File: src/rtl/cpu_pkg.sv
// Shared processor types: fetch FSM states, extender selects,
// instruction class codes and datapath widths.
package cpu_pkg;

  localparam int INSTR_W = 32;
  localparam int IMM_W   = 20;

  typedef enum logic [1:0] {
    IDLE  = 2'b00,
    FETCH = 2'b01,
    DRAIN = 2'b10
  } fetch_state_e;

  typedef enum logic [1:0] {
    EXT_ZERO   = 2'b00,
    EXT_SIGN   = 2'b01,
    EXT_BRANCH = 2'b10
  } ext_sel_e;

  localparam logic [3:0] CLS_LOGI = 4'h1;
  localparam logic [3:0] CLS_ARI  = 4'h2;
  localparam logic [3:0] CLS_BR   = 4'h3;
  localparam logic [3:0] CLS_MEM  = 4'h4;

endpackage

File: src/rtl/imm_predecode.sv
// Immediate pre-decode: picks the 20-bit immediate field and the
// extender select from the instruction class; shared with decode.
module imm_predecode
  import cpu_pkg::*;
(
  input  logic [INSTR_W-1:0] instr,
  output logic [IMM_W-1:0]   imm,
  output logic [1:0]         ext_sel
);

  logic unused_mid;

  assign imm        = instr[IMM_W-1:0];
  assign unused_mid = ^instr[27:20];

  always_comb begin
    ext_sel = EXT_ZERO;
    unique case (instr[31:28])
      CLS_LOGI:         ext_sel = EXT_ZERO;
      CLS_ARI, CLS_MEM: ext_sel = EXT_SIGN;
      CLS_BR:           ext_sel = EXT_BRANCH;
      default:          ext_sel = EXT_ZERO;
    endcase
  end

endmodule

File: src/rtl/fetch_stage.sv
// Instruction fetch FSM with IF/ID register, stall and redirect.
// Define FETCH_PERF_EN to enable the saturating perf counters.
module fetch_stage
  import cpu_pkg::*;
#(
  parameter logic [31:0] RESET_PC = 32'h0000_0000,
  parameter int          CNT_W    = 32
) (
  input  logic             clk_i,
  input  logic             rst_ni,
  output logic             imem_req_o,
  output logic [31:0]      imem_addr_o,
  input  logic             imem_rvalid_i,
  input  logic [31:0]      imem_rdata_i,
  input  logic             redirect_i,
  input  logic [31:0]      redirect_pc_i,
  output logic             id_valid_o,
  input  logic             id_ready_i,
  output logic [31:0]      instr_o,
  output logic [31:0]      pc_o,
  output logic [31:0]      pc_plus4_o,
  output logic [IMM_W-1:0] imm_o,
  output logic [1:0]       ext_sel_o,
  output logic [CNT_W-1:0] fetch_cnt_o,
  output logic [CNT_W-1:0] stall_cnt_o
);

  fetch_state_e state;
  logic [31:0]  pc;
  logic [31:0]  drain_addr;
  logic [31:0]  instr_q;
  logic [31:0]  pc_q;
  logic [31:0]  pc4_q;
  logic         valid_q;
  logic         pending;
  logic         can_load;
  logic         req;
  logic         take;
  logic         transfer;
  logic         unused_rpc;

  assign can_load   = !valid_q || id_ready_i;
  assign transfer   = valid_q && id_ready_i;
  assign unused_rpc = ^redirect_pc_i[1:0];

  // An issued request stays up until answered, even if decode stalls.
  always_comb begin
    req = 1'b0;
    unique case (state)
      FETCH:   req = pending || can_load;
      DRAIN:   req = 1'b1;
      default: req = 1'b0;
    endcase
  end

  always_comb begin
    imem_addr_o = 32'h0;
    unique case (state)
      FETCH:   imem_addr_o = pc;
      DRAIN:   imem_addr_o = drain_addr;
      default: imem_addr_o = 32'h0;
    endcase
  end

  assign take = (state == FETCH) && req &&
                imem_rvalid_i && !redirect_i;

  always_ff @(posedge clk_i or negedge rst_ni) begin
    if (!rst_ni) begin
      state      <= IDLE;
      pc         <= RESET_PC;
      drain_addr <= 32'h0;
      pending    <= 1'b0;
      valid_q    <= 1'b0;
      instr_q    <= 32'h0;
      pc_q       <= 32'h0;
      pc4_q      <= 32'h0;
    end else begin
      unique case (state)
        IDLE: state <= FETCH;
        FETCH: begin
          if (redirect_i && req && !imem_rvalid_i) begin
            state      <= DRAIN;
            drain_addr <= pc;
          end
          pending <= req && !imem_rvalid_i && !redirect_i;
        end
        DRAIN: begin
          pending <= 1'b0;
          if (imem_rvalid_i) state <= FETCH;
        end
        default: state <= IDLE;
      endcase
      if (state != IDLE && redirect_i) begin
        pc      <= {redirect_pc_i[31:2], 2'b00};
        valid_q <= 1'b0;
      end else if (take) begin
        pc      <= pc + 32'd4;
        valid_q <= 1'b1;
        instr_q <= imem_rdata_i;
        pc_q    <= pc;
        pc4_q   <= pc + 32'd4;
      end else if (transfer) begin
        valid_q <= 1'b0;
      end
    end
  end

  assign imem_req_o = req;
  assign id_valid_o = valid_q;
  assign instr_o    = instr_q;
  assign pc_o       = pc_q;
  assign pc_plus4_o = pc4_q;

  imm_predecode u_predecode (
    .instr   (instr_q),
    .imm     (imm_o),
    .ext_sel (ext_sel_o)
  );

`ifdef FETCH_PERF_EN
  logic [CNT_W-1:0] fetch_cnt;
  logic [CNT_W-1:0] stall_cnt;
  logic             stall;

  assign stall = valid_q && !id_ready_i;

  always_ff @(posedge clk_i or negedge rst_ni) begin
    if (!rst_ni) begin
      fetch_cnt <= '0;
      stall_cnt <= '0;
    end else begin
      if (transfer && !(&fetch_cnt))
        fetch_cnt <= fetch_cnt + CNT_W'(1);
      if (stall && !(&stall_cnt))
        stall_cnt <= stall_cnt + CNT_W'(1);
    end
  end

  assign fetch_cnt_o = fetch_cnt;
  assign stall_cnt_o = stall_cnt;
`else
  assign fetch_cnt_o = '0;
  assign stall_cnt_o = '0;
`endif

endmodule

File: config.mk
export PLATFORM = asap7
export DESIGN_NAME = fetch_stage
export DESIGN_NICKNAME = d
export VERILOG_FILES = /design/src/rtl/cpu_pkg.sv /design/src/rtl/imm_predecode.sv /design/src/rtl/fetch_stage.sv
export SDC_FILE = /design/constraint.sdc
export NUM_CORES = 1
export LEC_CHECK = 0
export BUFFER_PORTS_ARGS = -buffer_cell BUFx2_ASAP7_75t_R
export CAP_MARGIN = 20
export CELL_PAD_IN_SITES_DETAIL_PLACEMENT = 1
export CELL_PAD_IN_SITES_GLOBAL_PLACEMENT = 2
export CORE_ASPECT_RATIO = 0.9
export CORE_MARGIN = 1
export CORE_UTILIZATION = 30
export CORNER = BC
export DETAILED_ROUTE_END_ITERATION = 16
export PLACE_DENSITY = 0.79
export SKIP_LAST_GASP = 1
export SLEW_MARGIN = 20
export SYNTH_ARGS = -nofsm -noshare
export SYNTH_HDL_FRONTEND = slang
export SYNTH_SLANG_ARGS = --single-unit
export TNS_END_PERCENT = 1
File: constraint.sdc
# times in ps, capacitances in fF
create_clock -name clk_i -period 222 [get_ports clk_i]
set_input_delay 66.6 -clock clk_i [delete_from_list [all_inputs] [get_ports clk_i]]
set_output_delay 66.6 -clock clk_i [all_outputs]
set_load 3 [all_outputs]
# Word-level counts from Yosys, hierarchy flattened
# Cells that the tools add are included.
# op_classes
n_addsub	1
mul	0
n_div	0
n_lt_le_gt_ge	0
n_eq_ne	7
shift	0
muxes	12
bitwise	1
n_reduce_logical	23
# op_table
op	n
$mux 32	2
$pmux 32 s2	1
$add 32x3->32 const B	1
$logic_and 1x1->1	9
$eq 4x2->1 const B	2
$pmux 2 s3	1
$reduce_and 2->1	3
$reduce_bool 2->1	3
$eq 4x3->1 const B	1
$mux 2	2
$pmux 1 s2	2
$pmux 2 s2	1
$logic_not 1->1	3
$mux 1	3
$reduce_bool 3->1	1
$eq 2x1->1 const B	1
$eq 2x2->1 const B	1
$logic_not 2->1	1
$logic_or 1x1->1	2
$ne 2x1->1 const B	1
$ne 2x2->1 const B	1
$reduce_or 2->1	1
$not 1->1	1
# totals
regBits	164
latch_bits	0
ramBits	0
romBits	0
output_inout_bits	216
elab_cells	52
mem_count	0

# Longest topological paths before layout
# Gate-level depths: netlist of run 1.
# depth
word_depth	9
mapped_depth	8
depth_no_buf	5

# Cells and area by module
# A second synthesis of run 1 with hierarchy kept.
# unflattened
cells_unflattened	884
area_unflattened_um2	121.947
# modules_own_cells
mod	instances	cells_each	area_each_um2
fetch_stage	1	858	119.979
imm_predecode	1	26	1.968

# Least setup slack after synthesis of run 1
# No wires, ideal clock.
# synth_path
path_type	register -> register
start	register pc[5]
end	register pc4_q[10], in the netlist pc_plus4_o[10]
setup_time_ps	5.2
arrival_ps	228.1
t_required_ps	216.8
slack_ps	-11.3
stages_incl_launch_ff	8
path_buffers	2
path_cell_list	DFFASRHQNx1 OR5x1 BUFx6f OR3x2 BUFx6f OR3x2 OA211x2 AO21x2
# synth_between
elab_chain_cells	1
# synth_rtl
element	line_no	source
start, declared	fetch_stage.sv:29	logic [31:0] pc;
start signal, assigned	fetch_stage.sv:95	pc <= {redirect_pc_i[31:2], 2'b00};
start signal, assigned	fetch_stage.sv:98	pc <= pc + 32'd4;
$add 32x3->32	fetch_stage.sv:102	pc4_q <= pc + 32'd4;
end signal, assigned	fetch_stage.sv:102	
end, declared	fetch_stage.sv:33	logic [31:0] pc4_q;
# Every way passes these cells.
# A chain may end at the register's enable or synchronous reset.

# Worst setup path in the final report of run 1
# layout_path
start	register state[0]
end	output imem_req_o
# layout_between
elab_chain_cells	2
elab_cells_between_ends	3
cone_classes	2 x eq/ne; 1 x mux
# layout_rtl
element	line_no	source
start, declared	fetch_stage.sv:28	fetch_state_e state;
start signal, assigned	fetch_stage.sv:70	state <= IDLE;
start signal, assigned	fetch_stage.sv:80	IDLE: state <= FETCH;
start signal, assigned	fetch_stage.sv:83	state <= DRAIN;
$eq 2x2->1 / $eq 2x1->1 (equally long branches)	fetch_stage.sv:49	unique case (state)
$pmux 1 s2 (*)	fetch_stage.sv:49	
end, declared	fetch_stage.sv:11	output logic imem_req_o,
# Every way passes the cells marked *; elsewhere a longest branch is shown, timed or not.

==> results by group, run 1 <==
Status
  • Run status: finished with violations
  • Violated checks: negative setup slack

Yosys
  • Most instantiated cells after synthesis: DFFASRHQNx1, BUFx2, INVx1, AO21x1, OA21x2
  • Post-synthesis async set-or-reset flop share: 100%
  • Most used standard cell by instance count after synthesis: DFFASRHQNx1
  • Main combinational cell family by area after synthesis: compound AO/OA/AOI/OAI gates
  • Number of instances in the synthesized netlist: approximately 900
  • Post-synthesis xor/xnor area fraction: less than 1%
  • Per-instance average area after synthesis: 0.139 um^2
  • Register bit count reported by yosys: ~160
  • Most common flop cell mapped by yosys: DFFASRHQNx1
  • Synthesis Warnings: 1
  • Fraction of the yosys area taken by sequential cells: 48.7%
  • Synthesized-area fraction occupied by and/or/nand/nor cells: between 10% and 20%
  • Adder-cell share of the synthesized area: 0%
  • Yosys top cell area share: between 40% and 50%
  • Synth Cell Area: 121 um^2
  • Compound-cell area share of the yosys netlist: 22.1%
  • Top cells by area, synth: DFFASRHQNx1, BUFx2, AO21x1, OA21x2, INVx1
  • Dominant cell type by area after synthesis: DFFASRHQNx1
  • Distinct cell type count of the synthesized netlist: 39

Placement
  • Post-Place Cells: 1397
  • Count of buffers from port buffering: 212
  • Placed inst area: approximately 150 um^2
  • Setup Slack @ Placement: -13.9 ps
  • Post-DP HPWL: 2.66 mm
  • Global placer's final weighted congestion: approximately 0.54

Timing
  • FMAX: between 3000 and 4000 MHz
  • Worst setup margin: -48.5 ps
  • Post-route minimum period: approximately 270 ps
  • Transition time of the tightest slew-check pin: between 90 and 100 ps
  • Final period utilization: 122%
  • Endpoints failing hold: 0
  • Final-report max-slew violation count: 0
  • Unrepaired setup endpoints after global routing: yes
  • Worst relative slew slack: between 60 and 70%
  • Setup violation total in the final timing report: 64
  • Final setup skew: 5.29 ps

Global routing
  • Overall routing resource usage: between 8 and 9%
  • Remaining Overflow, GRT: 0
  • Pin count of the biggest net entering global routing: 37
  • Via count of the first global-routing pass: roughly 9.2k
  • First-pass GRT wire length: roughly 5.3 mm

Drt
  • Post-route ant nets: 0
  • Post-route DRC: 0
  • Via count normalized by instance count: 6.81
  • Via count: about 9.8k
  • Number of iterations in the first detailed-routing pass: 4
  • Routed len/inst: between 2 and 2.5 um
  • Overall routed net length: roughly 3.6 mm
  • Number of DRC violations after detailed-routing iteration 0: 256

Pwr
  • Share of total power in the clock network: approximately 16%
  • Combinational Power Share: approximately 53%
  • Worst VDD drop: between 10000 and 15000 uV
  • Switching part of the total power: approximately 40%
  • Register share of total power: approximately a third
  • Internal power summed over all cells: between 4 and 5 mW
  • Total leakage power: ~75 nW
  • Pwr Density: 42600 mW/mm^2
  • Net Switching: 2.64 mW

Flow run
  • Max-cap violations: 0

Setup path
  • Critical Setup Path Class: reg2out
  • CP arrival: slightly above 200 ps
  • Required time at the endpoint of the critical path: about 160 ps
  • Reg-to-reg slack, setup: -18 ps
  • Critical-path top delay cell: DFFASRHQNx1
  • Sequence of cells on the critical path: BUFx3 > BUFx3 > AO211x2 > BUFx4f > NAND2x1 > BUFx3
  • Highest fanout seen on the critical path: 5
  • CP Capture Type: output port
  • Most prevalent standard cell on the critical path: BUFx3
  • Biggest cell delay along the critical path: 43 ps
  • Setup crit start kind: register

Floorplan
  • X dimension of the die: about 23 um
  • Number of core rows: 70
  • Overall die height: between 20 and 25 um
  • CORE AREA: around 400 um^2
  • Initial standard-cell utilization of the core: 30.3%
  • Top-level port count: 285
  • Area of the die: 489 um^2

Cells and area
  • Final net count: around 1.4k
  • Share of cells above drive strength 1: between 30% and 40%
  • Cell area after layout: roughly 160 um^2
  • Number of filler cells placed in the layout: 2507
  • Diodes inserted: 0
  • Share of the core filled with cells in the final layout: about two fifths
  • Number of standard cells in the final layout excluding fillers: ~1.4k
  • Relative area change from synthesis to final layout: 28.8%

Clock network
  • Sink count of the clock tree: between 150 and 200
  • TritonCTS clock tree: done
  • H-tree depth reported by CTS: 4
  • Cts bufs inserted: 17
  • Clock transition at the register clock pins on the worst setup and hold paths after CTS: approximately 13 ps
  • Number of buffers on the longest clock path: 2
  • Clock latency on the worst-skew pair: between 60 and 70 ps
  • CTS Root Cell: BUFx4

Hold path
  • Class of the most critical hold timing path: in2async
flip-flops by register name, indices dropped and copies added, names as in the netlist:
register / cells
instr_o: 32
state: 2
pc_o: 30
id_valid_o: 1
drain_addr: 30
pc_plus4_o: 30
pc: 30
pending: 1
routing by layer:
metal | vias up | global-route usage, % | routed length (um)
M1 | 3441 | - | -
M2 | 5532 | 21.0 | 1460
M3 | 646 | 16.5 | 1630
M4 | 174 | 3.24 | 355
M5 | 0 | 2.18 | 149
M6 | 0 | 0 | 0
M7 | - | 0 | 0
cell type report:
cell class                 instances  area (um^2)  share of cell area (%)
sequential                       156         59.1                    37.8
multi-input combinational        432         44.9                    28.7
timing repair buffer             322         27.1                    17.3
tie                              226         9.89                    6.32
inverter                         132         5.82                    3.72
clock buffer                      24         4.88                    3.12
tap                              140         4.08                    2.61
clock inverter                     7        0.583                   0.373
placed cells by master, fill, tap and decap left out, types with 3 or more instances in the layout:
master / instances
BUFx2: 194
DFFASRHQNx1: 156
TIEHIx1: 156
INVx1: 130
BUFx3: 100
AO21x1: 79
TIELOx1: 70
OA21x2: 60
AND3x1: 45
NAND2x1: 38
OR3x1: 32
OAI22x1: 30
BUFx6f: 26
NOR2x1: 18
AND2x2: 18
AO221x1: 17
BUFx10: 16
AOI21x1: 10
OA211x2: 10
AO32x1: 9
OR5x1: 8
OR4x1: 8
AO22x1: 8
INVx3: 5
OR2x2: 5
OAI21x1: 5
BUFx12: 5
OR3x2: 4
NAND2x2: 3
AND4x1: 3
AOI211x1: 3
OR4x2: 3
AO222x2: 3
through the flow:
stage | setup TNS (ps) | hold WS [ps] | power [mW]
floorplan | -161 | 36.9 | 4.52
global placement | -469 | 38.5 | 5.50
detailed placement | -789 | 39.2 | 5.53
CTS | -1569 | 12.5 | 6.71
global route | -2100 | 10.8 | 6.90
finish | -1536 | 13.6 | 6.66
worst paths after layout:
check                           cells after the start                 startpoint                        end
worst max-delay path                                6       state[0]$_DFFE_PN0P_                 imem_req_o
worst min-delay path                                1                     rst_ni     instr_o[9]$_DFFE_PN0P_
worst max register to register                      8       state[0]$_DFFE_PN0P_          pc[3]$_DFFE_PN0P_
worst min register to register                      1  pc_plus4_o[3]$_DFFE_PN0P_  pc_plus4_o[3]$_DFFE_PN0P_
max in group asynchronous                           2                     rst_ni  drain_addr[9]$_DFFE_PN0P_
min in group clk_i                                  2          redirect_pc_i[24]         pc[24]$_DFFE_PN0P_
power groups by stage:
stage	sequential, mW	clock (mW)	combinational (mW)
final	2.10	1.07	3.49
after global routing	2.13	1.11	3.65
after CTS	2.10	1.08	3.52
after detailed placement	2.13	0	3.40
after global placement	2.12	0	3.38
after floorplan	2.12	0	2.40
cells by family after synthesis:
logic type,after synthesis
compound gates,239
simple gates,189
xor+xnor,4
other cells,2
flops,156
buf+inv,286
worst max-delay path, delay by kind of cell (launching register included):
| family | cells | cell delay, ps |
|---|---|---|
| flip-flops | 1 | 43 |
| AND/OR/NAND/NOR | 1 | 10 |
| buffers and inverters | 4 | 67 |
| AO/OA/AOI/OAI | 1 | 18 |
what timing repair did:
action / CTS / global route
hold buffers: 0 / 0
gates cloned: 4 / 0
setup buffers: 6 / 1
gates resized for setup: 30 / 2
setup endpoints to repair: 41 / 98
pin swaps: 1 / 2
Power figures use the tool's default switching activity.
==> run 2, diff against run 1 <==
- CTS_CLUSTER_DIAMETER: not set -> 50
- PLACE_DENSITY: 0.79 -> 0.83
==> run 2 against run 1 <==
The run still ends with negative setup slack unresolved. Sequential share of layout area grew 0.13 points. First-iteration DRC count down 18%. Clock skew decreased by 0.90 ps. Die area did not move. Design area down 0.34%. Non-clock buffer count fell by 5. Largest power group unchanged.
==> results by group, run 2 (same netlist as run 1, synthesis figures left out) <==
Setup path
  • Crit path from: state[0]$_DFFE_PN0P_
  • Startpoint of the worst register-to-register path: pc[3]$_DFFE_PN0P_
  • Required time at the endpoint of the critical path: 155 ps
  • CP Capture Type: output port
  • Critical Setup Path Class: reg2out
  • CP arrival: 205 ps
  • Setup crit start kind: register
  • Highest fanout seen on the critical path: 12

Floorplan
  • Top-level port count: 285
  • Number of core rows: 70
  • Overall die height: around 21 um
  • CORE AREA: approximately 400 um^2
  • Initial standard-cell utilization of the core: 30.3%
  • X dimension of the die: around 23 um
  • Area of the die: approximately 490 um^2

Clock network
  • CTS Root Cell: BUFx4
  • Sink count of the clock tree: between 150 and 200
  • Clock latency on the worst-skew pair: 65 ps
  • TritonCTS clock tree: done
  • H-tree depth reported by CTS: 4
  • Clock transition at the register clock pins on the worst setup and hold paths after CTS: 13 ps
  • Number of buffers on the longest clock path: 2
  • Cts bufs inserted: 17

Timing
  • FMAX: roughly 3700 MHz
  • Worst relative slew slack: 72.7%
  • Transition time of the tightest slew-check pin: between 80 and 90 ps
  • Worst setup margin: -49.8 ps
  • Unrepaired setup endpoints after global routing: yes
  • Endpoints failing hold: 0
  • Setup violation total in the final timing report: just over 50
  • Post-route minimum period: 272 ps
  • Final period utilization: 122%
  • Final setup skew: 4.38 ps
  • Final-report max-slew violation count: 0
  • Post-route worst hold slack: between 7 and 8 ps

Drt
  • Via count: 9741
  • Number of iterations in the first detailed-routing pass: 4
  • Routed len/inst: roughly 2.5 um
  • Post-route DRC: 0
  • Number of DRC violations after detailed-routing iteration 0: 210
  • Via count normalized by instance count: 6.79
  • Overall routed net length: approximately 3.6 mm
  • Post-route ant nets: 0

Global routing
  • Overall routing resource usage: 8.76%
  • Remaining Overflow, GRT: 0
  • Via count of the first global-routing pass: slightly above 9k
  • Pin count of the biggest net entering global routing: 43
  • First-pass GRT wire length: roughly 5.3 mm

Cells and area
  • Relative area change from synthesis to final layout: 28.3%
  • Share of cells above drive strength 1: a little over a third
  • Final net count: about 1.4k
  • Commonest cells after routing, fill and taps aside: BUFx2, DFFASRHQNx1, TIEHIx1
  • Flip-flop count of the largest register, all copies and words added: 32
  • Number of filler cells placed in the layout: approximately 2.5k
  • Most common cell after layout, fill and taps aside: BUFx2
  • Diodes inserted: 0
  • Share of the core filled with cells in the final layout: between 30% and 40%

Hold path
  • Class of the most critical hold timing path: in2async

Placement
  • Global placer's final weighted congestion: between 0.5 and 0.6
  • Count of buffers from port buffering: roughly 210
  • Post-DP HPWL: roughly 2.7 mm

Flow run
  • Max-cap violations: 0

Pwr
  • Pwr Density: 42700 mW/mm^2
  • Total power: about 6.7 mW
  • Total leakage power: approximately 75 nW
  • Worst VDD drop: just under 9000 uV

Status
  • Run status: finished with violations
  • Violated checks: negative setup slack
[run 2: what timing repair did]
item,4_1_cts,5_1_grt
setup buffers,3,0
pin swaps,1,2
gates resized for setup,29,4
hold buffers,0,0
cloned,3,0
endpoints found under the setup margin,45,63
[run 2: path summary, 6_finish.rpt]
check | to | slack (ps) | cells past startpoint
worst min-delay path | instr_o[9]$_DFFE_PN0P_ | 7 | 1
min in group clk_i | pc[3]$_DFFE_PN0P_ | 17 | 2
max in group asynchronous | pc_plus4_o[7]$_DFFE_PN0P_ | 143 | 2
worst max-delay path | imem_addr_o[31] | -50 | 5
worst max register to register | pc[21]$_DFFE_PN0P_ | -10 | 6
worst min register to register | pc_o[4]$_DFFE_PN0P_ | 39 | 1
[run 2: routing by layer]
layer	vias up	wire (um)	part of all wire, %	track usage, %
M7	-	0	0	0
M4	181	404	11	3.31
M6	0	0	0	0
M1	3432	-	-	-
M2	5415	1400	39	20.7
M5	0	174	4.9	2.83
M3	713	1600	45	16.3
[run 2: power by group]
group / switching, mW / leakage [nW] / internal (mW)
combinational: 1.91 / 52.1 / 1.59
clock: 0.456 / 4.84 / 0.576
sequential: 0.307 / 18.3 / 1.81
total: 2.67 / 75.3 / 3.98
[run 2: per-stage QoR]
stage          TNS, ps  worst slack (ps)  instance area, um^2  std cells
6_report         -1551             -49.8                  156       1435
4_1_cts          -1669             -52.7                  156       1435
3_3_place_gp      -397             -10.5                  149       1397
5_1_grt          -1980             -58.8                  156       1435
3_5_place_dp      -363             -10.3                  149       1397
2_1_floorplan     -161             -8.41                  131       1100
[run 2: critical path: stages, from the launching register on]
cell,delay [ps]
DFFASRHQNx1,49
BUFx3,20
NAND2x2,14
BUFx6f,21
OAI22x1,12
BUFx2,19
[run 2: cell type report]
class	count	area (um^2)	share of cell area, %
clock buffers	22	4.36	2.80
clock inverters	10	0.933	0.599
inverters	132	5.80	3.72
multi-input cells	432	44.9	28.8
flip-flops and latches	156	59.1	38.0
well taps	140	4.08	2.62
tie cells	226	9.89	6.34
repair buffers	317	26.7	17.2
==> run 3, diff against run 2 <==
- CORE_MARGIN: 1 -> 2.5
==> run 3 against run 2 <==
The run still ends with negative setup slack unresolved. Sequential power about the same. Wire length increased by 13%. Clock power about the same. Final cell count about the same. Utilization increased by 0.82 points. First-iteration DRC count increased by 6.2%. Power increased by 1.1%. Count of clock-buffer cells in the layout increased by 3. Die area increased by 29%. Via count increased by 0.68%. Global-route usage decreased by 1.3 points. Critical path type unchanged. Critical endpoint is now imem_addr_o[23]. Largest cell class unchanged.
==> results by group, run 3 (same netlist as run 1, synthesis figures left out) <==
Timing
  • Worst setup margin: -52.2 ps
  • Final period utilization: 123%
  • Post-route worst hold slack: around 17 ps
  • Final-report max-slew violation count: 0
  • FMAX: around 3600 MHz
  • Total negative slack for setup checks: -1669 ps
  • Worst relative slew slack: roughly 73%
  • Setup violation total in the final timing report: 57
  • Unrepaired setup endpoints after global routing: yes
  • Post-route minimum period: approximately 270 ps
  • Final setup skew: about 3.8 ps
  • Transition time of the tightest slew-check pin: 87.1 ps
  • Endpoints failing hold: 0

Global routing
  • Via count of the first global-routing pass: slightly above 9k
  • First-pass GRT wire length: about 5.8 mm
  • Pin count of the biggest net entering global routing: 50
  • Overall routing resource usage: around 7.5%
  • Remaining Overflow, GRT: 0

Drt
  • Post-route ant nets: 0
  • Number of DRC violations after detailed-routing iteration 0: around 220
  • M2 routed wirelength after detailed routing: ~1.5 mm
  • Overall routed net length: between 4 and 5 mm
  • Routed len/inst: roughly 2.8 um
  • Routed length on M4: just over 500 um
  • Post-route DRC: 0
  • Via count normalized by instance count: a little under 7
  • Via count: around 9.8k
  • Amount of wire on M3 after detailed routing: between 1.5 and 2 mm
  • Number of iterations in the first detailed-routing pass: 4

Cells and area
  • Relative area change from synthesis to final layout: 29.1%
  • Flip-flop count of the largest register, all copies and words added: 32
  • Final net count: about 1.4k
  • Most common cell after layout, fill and taps aside: BUFx2
  • Commonest cells after routing, fill and taps aside: BUFx2, DFFASRHQNx1, TIEHIx1
  • Diodes inserted: 0
  • Share of the core filled with cells in the final layout: about two fifths
  • Share of cells above drive strength 1: between 30% and 40%

Hold path
  • Class of the most critical hold timing path: in2async

Floorplan
  • Top-level port count: between 200 and 300
  • Number of core rows: between 60 and 70
  • X dimension of the die: around 26 um
  • Initial standard-cell utilization of the core: between 30% and 40%
  • Overall die height: ~24 um
  • Area of the die: roughly 630 um^2
  • CORE AREA: between 300 and 400 um^2

Setup path
  • CP Capture Type: output port
  • Required time at the endpoint of the critical path: around 160 ps
  • Setup crit start kind: register
  • Biggest cell delay along the critical path: between 50 and 60 ps
  • CP arrival: 208 ps
  • Critical-path top delay cell: DFFASRHQNx1
  • Sequence of cells on the critical path: INVx2 > NAND2x2 > BUFx6f > BUFx12f > OAI22x1 > BUFx2
  • Highest fanout seen on the critical path: 5
  • Critical Setup Path Class: reg2out
  • Largest delay share family, worst path: buffers and inverters
  • Worst Path Buf+Inv: 4

Status
  • Violated checks: negative setup slack
  • Run status: finished with violations

Clock network
  • CTS Root Cell: BUFx4
  • Cts bufs inserted: 17
  • Clock transition at the register clock pins on the worst setup and hold paths after CTS: approximately 12 ps
  • Clock latency on the worst-skew pair: between 60 and 70 ps
  • H-tree depth reported by CTS: 4
  • Number of buffers on the longest clock path: 2
  • TritonCTS clock tree: done
  • Sink count of the clock tree: ~160

Placement
  • Count of buffers from port buffering: about 210
  • Post-DP HPWL: roughly 3.1 mm
  • Global placer's final weighted congestion: 0.546

Pwr
  • Total leakage power: roughly 76 nW
  • Worst VDD drop: ~12000 uV
  • Pwr Density: about 43000 mW/mm^2
  • Total power: 6.73 mW

Flow run
  • Max-cap violations: 0
==> run 3: cell types whose count changed in the layout (fill, tap and decap cells not counted), moves of 2 or more <==
| cell | previous run | this run |
|---|---|---|
| BUFx24 | 0 | 2 |
| BUFx12 | 2 | 4 |
| BUFx2 | 193 | 209 |
| BUFx6f | 24 | 28 |
| BUFx3 | 96 | 80 |
| INVx5 | 6 | 2 |
| BUFx4f | 2 | 0 |
==> run 3: path summary, 6_finish.rpt <==
| kind | startpoint | depth (start not counted) | slack [ps] | end |
|---|---|---|---|---|
| worst min-delay path | rst_ni | 2 | 17 | instr_o[9]$_DFFE_PN0P_ |
| worst max register to register | pc[9]$_DFFE_PN0P_ | 5 | -9 | pc_plus4_o[19]$_DFFE_PN0P_ |
| worst min register to register | pc_plus4_o[7]$_DFFE_PN0P_ | 1 | 39 | pc_plus4_o[7]$_DFFE_PN0P_ |
| min in group clk_i | redirect_pc_i[16] | 2 | 18 | pc[16]$_DFFE_PN0P_ |
| worst max-delay path | state[0]$_DFFE_PN0P_ | 6 | -52 | imem_addr_o[23] |
| max in group asynchronous | rst_ni | 3 | 130 | drain_addr[10]$_DFFE_PN0P_ |
==> run 3: routing by layer <==
metal / GRT usage, % / vias up
M7: 0 / -
M6: 0 / 0
M5: 3.34 / 2
M4: 4.29 / 198
M3: 13.2 / 672
M2: 16.3 / 5496
M1: - / 3439
==> run 3: worst register-to-register path, delay by kind of cell, from the launching register on <==
kind | cells | stage delay (ps)
compound gates | 2 | 49
flops | 1 | 51
simple gates | 3 | 126
==> run 3: repair_timing <==
item                                    in CTS  in global routing
endpoints found under the setup margin      51                 95
setup buffers                                5                  2
hold buffers                                 0                  1
endpoints found under the hold margin        0                  3
gates cloned                                 1                  2
resized for setup                           10                  8
pin swaps                                    2                  2
==> run 3: power by group <==
part	internal, mW	switching (mW)
Clock	0.617	0.435
Combinational	1.61	1.95
Sequential	1.81	0.304
==> run 3: final cells by class <==
| cell class | instances | area, um^2 |
|---|---|---|
| Clock buffer | 25 | 4.80 |
| Clock inverter | 7 | 0.598 |
| Fill cell | 2494 | 238 |
| Inverter | 132 | 5.80 |
| Multi-Input combinational cell | 432 | 44.9 |
| Sequential cell | 156 | 59.1 |
| Tap cell | 138 | 4.02 |
| Tie cell | 226 | 9.89 |
| Timing Repair Buffer | 320 | 27.7 |
==> run 3: stage by stage <==
stage	std cells	worst slack [ps]	cell area, um^2
2_1_floorplan	1100	-8.41	131
4_1_cts	1431	-52.8	156
3_3_place_gp	1394	-10.1	150
6_report	1436	-52.2	157
3_5_place_dp	1394	-10.5	150
5_1_grt	1436	-63.2	157
